--- src/rtl/mux_arb_pkg.sv ---
// Shared types and constants for the 4-way round-robin packet arbiter.
// Also provides the rotating-priority search used to pick the next grant.
package mux_arb_pkg;

    localparam int unsigned NUM_REQ = 4;
    localparam int unsigned SEL_W   = 2;

    typedef enum logic [0:0] {
        StIdle,
        StGrant
    } arb_state_e;

    // First set bit of req at or after ptr, wrapping modulo NUM_REQ.
    function automatic logic [SEL_W-1:0] rr_pick(input logic [NUM_REQ-1:0] req,
                                                 input logic [SEL_W-1:0]   ptr);
        logic [SEL_W-1:0] idx;
        logic [SEL_W-1:0] pick;
        logic             found;
        pick  = ptr;
        found = 1'b0;
        for (int i = 0; i < NUM_REQ; i++) begin
            idx = ptr + SEL_W'(i);
            if (!found && req[idx]) begin
                pick  = idx;
                found = 1'b1;
            end
        end
        return pick;
    endfunction

endpackage

--- src/rtl/mux_4to1.sv ---
// Plain 4:1 data multiplexer; the arbiter steers valid/last/ready itself.
module mux_4to1 #(
    parameter int unsigned WIDTH = 8
) (
    input  logic [1:0]         sel_i,
    input  logic [4*WIDTH-1:0] data_i,
    output logic [WIDTH-1:0]   data_o
);

    always_comb begin
        unique case (sel_i)
            2'd0:    data_o = data_i[0*WIDTH +: WIDTH];
            2'd1:    data_o = data_i[1*WIDTH +: WIDTH];
            2'd2:    data_o = data_i[2*WIDTH +: WIDTH];
            default: data_o = data_i[3*WIDTH +: WIDTH];
        endcase
    end

endmodule

--- src/rtl/mux_4to1_rr_arbiter.sv ---
// Round-robin packet arbiter sharing one valid/ready/last channel between 4 producers.
// Define ARB_TIMEOUT_EN to force a grant release after TIMEOUT cycles without a transfer.
module mux_4to1_rr_arbiter
    import mux_arb_pkg::*;
#(
    parameter int unsigned WIDTH   = 8,
    parameter int unsigned TIMEOUT = 16
) (
    input  logic                 clk,
    input  logic                 rst_n,
    input  logic [3:0]           req_valid,
    input  logic [4*WIDTH-1:0]   req_data,
    input  logic [3:0]           req_last,
    output logic [3:0]           req_ready,
    output logic                 out_valid,
    output logic [WIDTH-1:0]     out_data,
    output logic                 out_last,
    input  logic                 out_ready,
    output logic [1:0]           sel,
    output logic [3:0]           grant,
    output logic                 busy,
    output logic                 timeout
);

    arb_state_e           state_q, state_d;
    logic [SEL_W-1:0]     ptr_q, ptr_d;
    logic [SEL_W-1:0]     sel_q, sel_d;
    logic [NUM_REQ-1:0]   grant_q, grant_d;
    logic                 xfer;
    logic                 force_rel;

    always_ff @(posedge clk) begin
        if (!rst_n) begin
            state_q <= StIdle;
            ptr_q   <= '0;
            sel_q   <= '0;
            grant_q <= '0;
        end else begin
            state_q <= state_d;
            ptr_q   <= ptr_d;
            sel_q   <= sel_d;
            grant_q <= grant_d;
        end
    end

    always_comb begin
        state_d = state_q;
        ptr_d   = ptr_q;
        sel_d   = sel_q;
        grant_d = grant_q;
        unique case (state_q)
            StIdle: begin
                if (|req_valid) begin
                    sel_d          = rr_pick(req_valid, ptr_q);
                    grant_d        = '0;
                    grant_d[sel_d] = 1'b1;
                    state_d        = StGrant;
                end
            end
            StGrant: begin
                // Priority rotates past the port just served, whatever ended its packet.
                if ((xfer && out_last) || force_rel) begin
                    state_d = StIdle;
                    grant_d = '0;
                    ptr_d   = sel_q + 1'b1;
                end
            end
            default: state_d = StIdle;
        endcase
    end

    always_comb begin
        out_valid = 1'b0;
        out_last  = 1'b0;
        req_ready = '0;
        if (state_q == StGrant) begin
            out_valid        = req_valid[sel_q];
            out_last         = req_last[sel_q];
            req_ready[sel_q] = out_ready;
        end
    end

    assign xfer  = out_valid & out_ready;
    assign busy  = (state_q == StGrant);
    assign sel   = sel_q;
    assign grant = grant_q;

    mux_4to1 #(
        .WIDTH (WIDTH)
    ) u_mux (
        .sel_i  (sel_q),
        .data_i (req_data),
        .data_o (out_data)
    );

`ifdef ARB_TIMEOUT_EN
    localparam int unsigned CntW = $clog2(TIMEOUT);

    logic [CntW-1:0] cnt_q, cnt_d;
    logic            timeout_q;

    // Idle clears the count so every new grant starts from zero.
    always_comb begin
        if (state_q == StIdle || xfer) begin
            cnt_d = '0;
        end else begin
            cnt_d = cnt_q + 1'b1;
        end
    end

    assign force_rel = (state_q == StGrant) && !xfer && (cnt_q == CntW'(TIMEOUT - 1));

    always_ff @(posedge clk) begin
        if (!rst_n) begin
            cnt_q     <= '0;
            timeout_q <= 1'b0;
        end else begin
            cnt_q     <= cnt_d;
            timeout_q <= force_rel;
        end
    end

    assign timeout = timeout_q;
`else
    assign force_rel = 1'b0;
    assign timeout   = 1'b0;
`endif

endmodule

--- config.mk ---
export PLATFORM = ihp-sg13g2
export DESIGN_NAME = mux_4to1_rr_arbiter
export DESIGN_NICKNAME = d
export VERILOG_FILES = /design/src/rtl/mux_arb_pkg.sv /design/src/rtl/mux_4to1.sv /design/src/rtl/mux_4to1_rr_arbiter.sv
export SDC_FILE = /design/constraint.sdc
export NUM_CORES = 1
export LEC_CHECK = 0
export BUFFER_PORTS_ARGS = -buffer_cell sg13g2_buf_1
export CORE_AREA = 30 30 93 96
export CTS_CLUSTER_SIZE = 8
export DETAILED_ROUTE_END_ITERATION = 10
export DIE_AREA = 0 0 123 126
export PLACE_DENSITY = 0.71
export SYNTH_ARGS = -nofsm -noshare
export SYNTH_HDL_FRONTEND = slang
export SYNTH_SLANG_ARGS = --single-unit
export TNS_END_PERCENT = 20
--- constraint.sdc ---
create_clock -name clk -period 1.6 [get_ports clk]
set_input_delay 0.08 -clock clk [delete_from_list [all_inputs] [get_ports clk]]
set_output_delay 0.08 -clock clk [all_outputs]
set_load 0.1 [all_outputs]
==> impl_metrics.ini <==
[power_and_ir_drop]
power_density_mw_per_mm2 = 345
p_leak_nw = 135
peakVddDrop_uv = 3990
fin_total_pwr_w = 0.000686

[logic_synthesis]
yosysTopAreaCellShare_pct = 30.8
syn_inst = 81
synth.most_common_cell = mux4_1
ys_seq_area_share_pct = 30.8
synth.distinct_cells = 26
synth.avg_cell_area_sq_um = 17.7
yosysTopAreaCell = dfrbpq_1
netlist_top_cells_count = mux4_1 (10), dfrbpq_1 (9), nand2_1 (8), o21ai_1 (8), nand2b_1 (7)
synth-main-ff-cell = dfrbpq_1
synth_area_sq_mm = 0.00143
ys_ff_latch = 9
ys_warn_count = 1
yosys-top-cells-area = dfrbpq_1 (31%), mux4_1 (27%), o21ai_1 (5.1%)

[timing]
rsz0062_at_grt = false
final.setup_skew_ps = 6.00
drv_fanout = 0
fmax_ghz = 0.697
tightest_slew_ps = 441
hold_viol_final = 0
whs_ps = 159
drv_slew = 0
tns_ps = 0
period_minus_slack_ps = 1430
worst_slew_margin_rel_pct = 82.4
finalCritPeriodShare_pct = 89.6
setup_viol = 0
fin_ws_ps = 166

[grt]
grt_pass1_vias = 896
grt_pass1_wl_um = 6870
grt_max_degree = 9
gr-total-overflow = 0
grt_usage_pct = 4.14
grt_antenna_before_repair = 0

[clocking]
cts_tree = built
clock_sinks = 9
cts_setup_buffers = 0
numCtsBuffers = 3
root_buffer = buf_2
htreeDepth = 1
ctsHoldBuffers = 0
cts.repair.resized = 0
clockBufferDepth = 2
clk_pin_slew_ps = 60
insertion_delay_ps = 160

[drt]
drt-metal2-wl_um = 1980
post_drt_wl_per_cell_um = 30.0
highest_layer = Metal4
wl_metal4_um = 50
antenna_left = 0
totalWireLength_um = 4720
first_pass_iters = 4
drt_iter0_drc = 48
vias_per_cell = 5.39
drc = 0
routed-wl-metal3_um = 2680
vias = 846

[final_layout]
n_fill_cell = 242
multi_input_area_sq_um = 900
fin_nets = 201
antenna_cells = 0
seq_area_sq_um = 441
drive_gt1_share_pct = 7.64
syn_to_final_growth_pct = 39.0
fin_cells = 157

[worst_setup_path]
crit_buf_inv = 3
reg2regPathDepth = 5
critPathTopFamily = buffers and inverters
rrSetupSlack_ps = 430
crit_chain = buf_2 -> buf_1 -> nand3_1 -> nor2_1 -> buf_2
worst_r2r_startpoint = sel[0]
worst-path-stages = 5
worstPathArrival_ps = 1350
path_max_fanout = 7
reg2reg_to = grant[2]
slowest_delay_ps = 300
required_ps = 1520
critPathCaptureType = primary output
crit_path_frequent_cell = buf_2
cp-start-kind = register
critPathSlowestCell = dfrbpq_1
criticalPathCategory = register to primary output

[floorplanning]
io_pins = 65
die-area_sq_mm = 0.0155
dieWidth_um = 123
row_count = 17
start_util_pct = 35.7
die_h_um = 126
num_tap_cells = 0
coreArea_sq_mm = 0.00401

[placed_design]
io_buffers = 63
place.detailed.hpwl_um = 4210
gp_congestion = 0.648
placed_cells_incl_taps = 153
place_worst_setup_slack_ps = 269

[hold_path]
hold_path.class = input port to register
min_path_cells = 2
hp-start = rst_n
min_to = sel[0]

[outcome]
status = finished clean

[job]
cap_violations = 0
==> report_power, final <==
| part | total [W] | internal (W) | switching, W |
|---|---|---|---|
| clock | 0.0000896 | 0.0000392 | 0.0000503 |
| sequential | 0.000322 | 0.000315 | 0.00000648 |
| combinational | 0.000275 | 0.0000842 | 0.000190 |
==> cells by family after synthesis <==
family / count (synthesis) / synth area share [%]
AOI/OAI and AO/OA: 12 / 8.50
xor gates and xnor gates: 1 / 1.02
buffers and inverters: 6 / 5.71
DFF: 9 / 30.8
muxes: 12 / 29.2
other: 2 / 1.02
and+or+nand+nor: 39 / 23.7
==> layout make-up <==
cell class              count  area share, %
multi-input cells          64           45.3
repair buffers             69           26.9
flip-flops and latches      9           22.2
tie cells                  10           3.65
clock buffers               3           1.37
clock inverters             1          0.274
inverters                   1          0.274
==> how the worst max path moves through the flow <==
stage	start	endpoint	slack (ps)
3_5_place_dp	sel[0]	req_ready[3]	270
4_1_cts	sel[0]	req_ready[3]	70
2_1_floorplan	sel[0]	req_ready[0]	-230
5_1_grt	sel[0]	req_ready[3]	80
6_report	sel[0]	req_ready[3]	170
3_3_place_gp	sel[0]	req_ready[3]	360
==> state kept, by name (all words and copies together), names as in the netlist <==
name and count:
grant 4, ptr_q 2, sel 2, busy 1
==> per-layer routing <==
layer / track usage [%] / vias to the layer above
Metal2: 8.10 / 376
Metal5: 0 / -
Metal1: - / 453
Metal3: 8.28 / 17
Metal4: 0.0896 / 0
==> through the flow <==
stage	cell area (sq um)	util (%)
2_1_floorplan	1500	-
3_3_place_gp	1950	48.7
3_5_place_dp	1950	48.7
4_1_cts	1980	49.5
5_1_grt	1990	49.5
6_report	1990	49.5
==> layout by cell type, fill, tap and decap left out, types with 6 or more instances in the layout <==
| cell type | Yosys | layout |
|---|---|---|
| buf_1 | 3 | 61 |
| mux4_1 | 10 | 10 |
| dfrbpq_1 | 9 | 9 |
| tiehi | 1 | 9 |
| buf_2 | 1 | 9 |
| nand2_1 | 8 | 8 |
| o21ai_1 | 8 | 8 |
| nand2b_1 | 7 | 7 |
| nor2_1 | 6 | 6 |
| and2_1 | 6 | 6 |
Power figures use the tool's default switching activity.
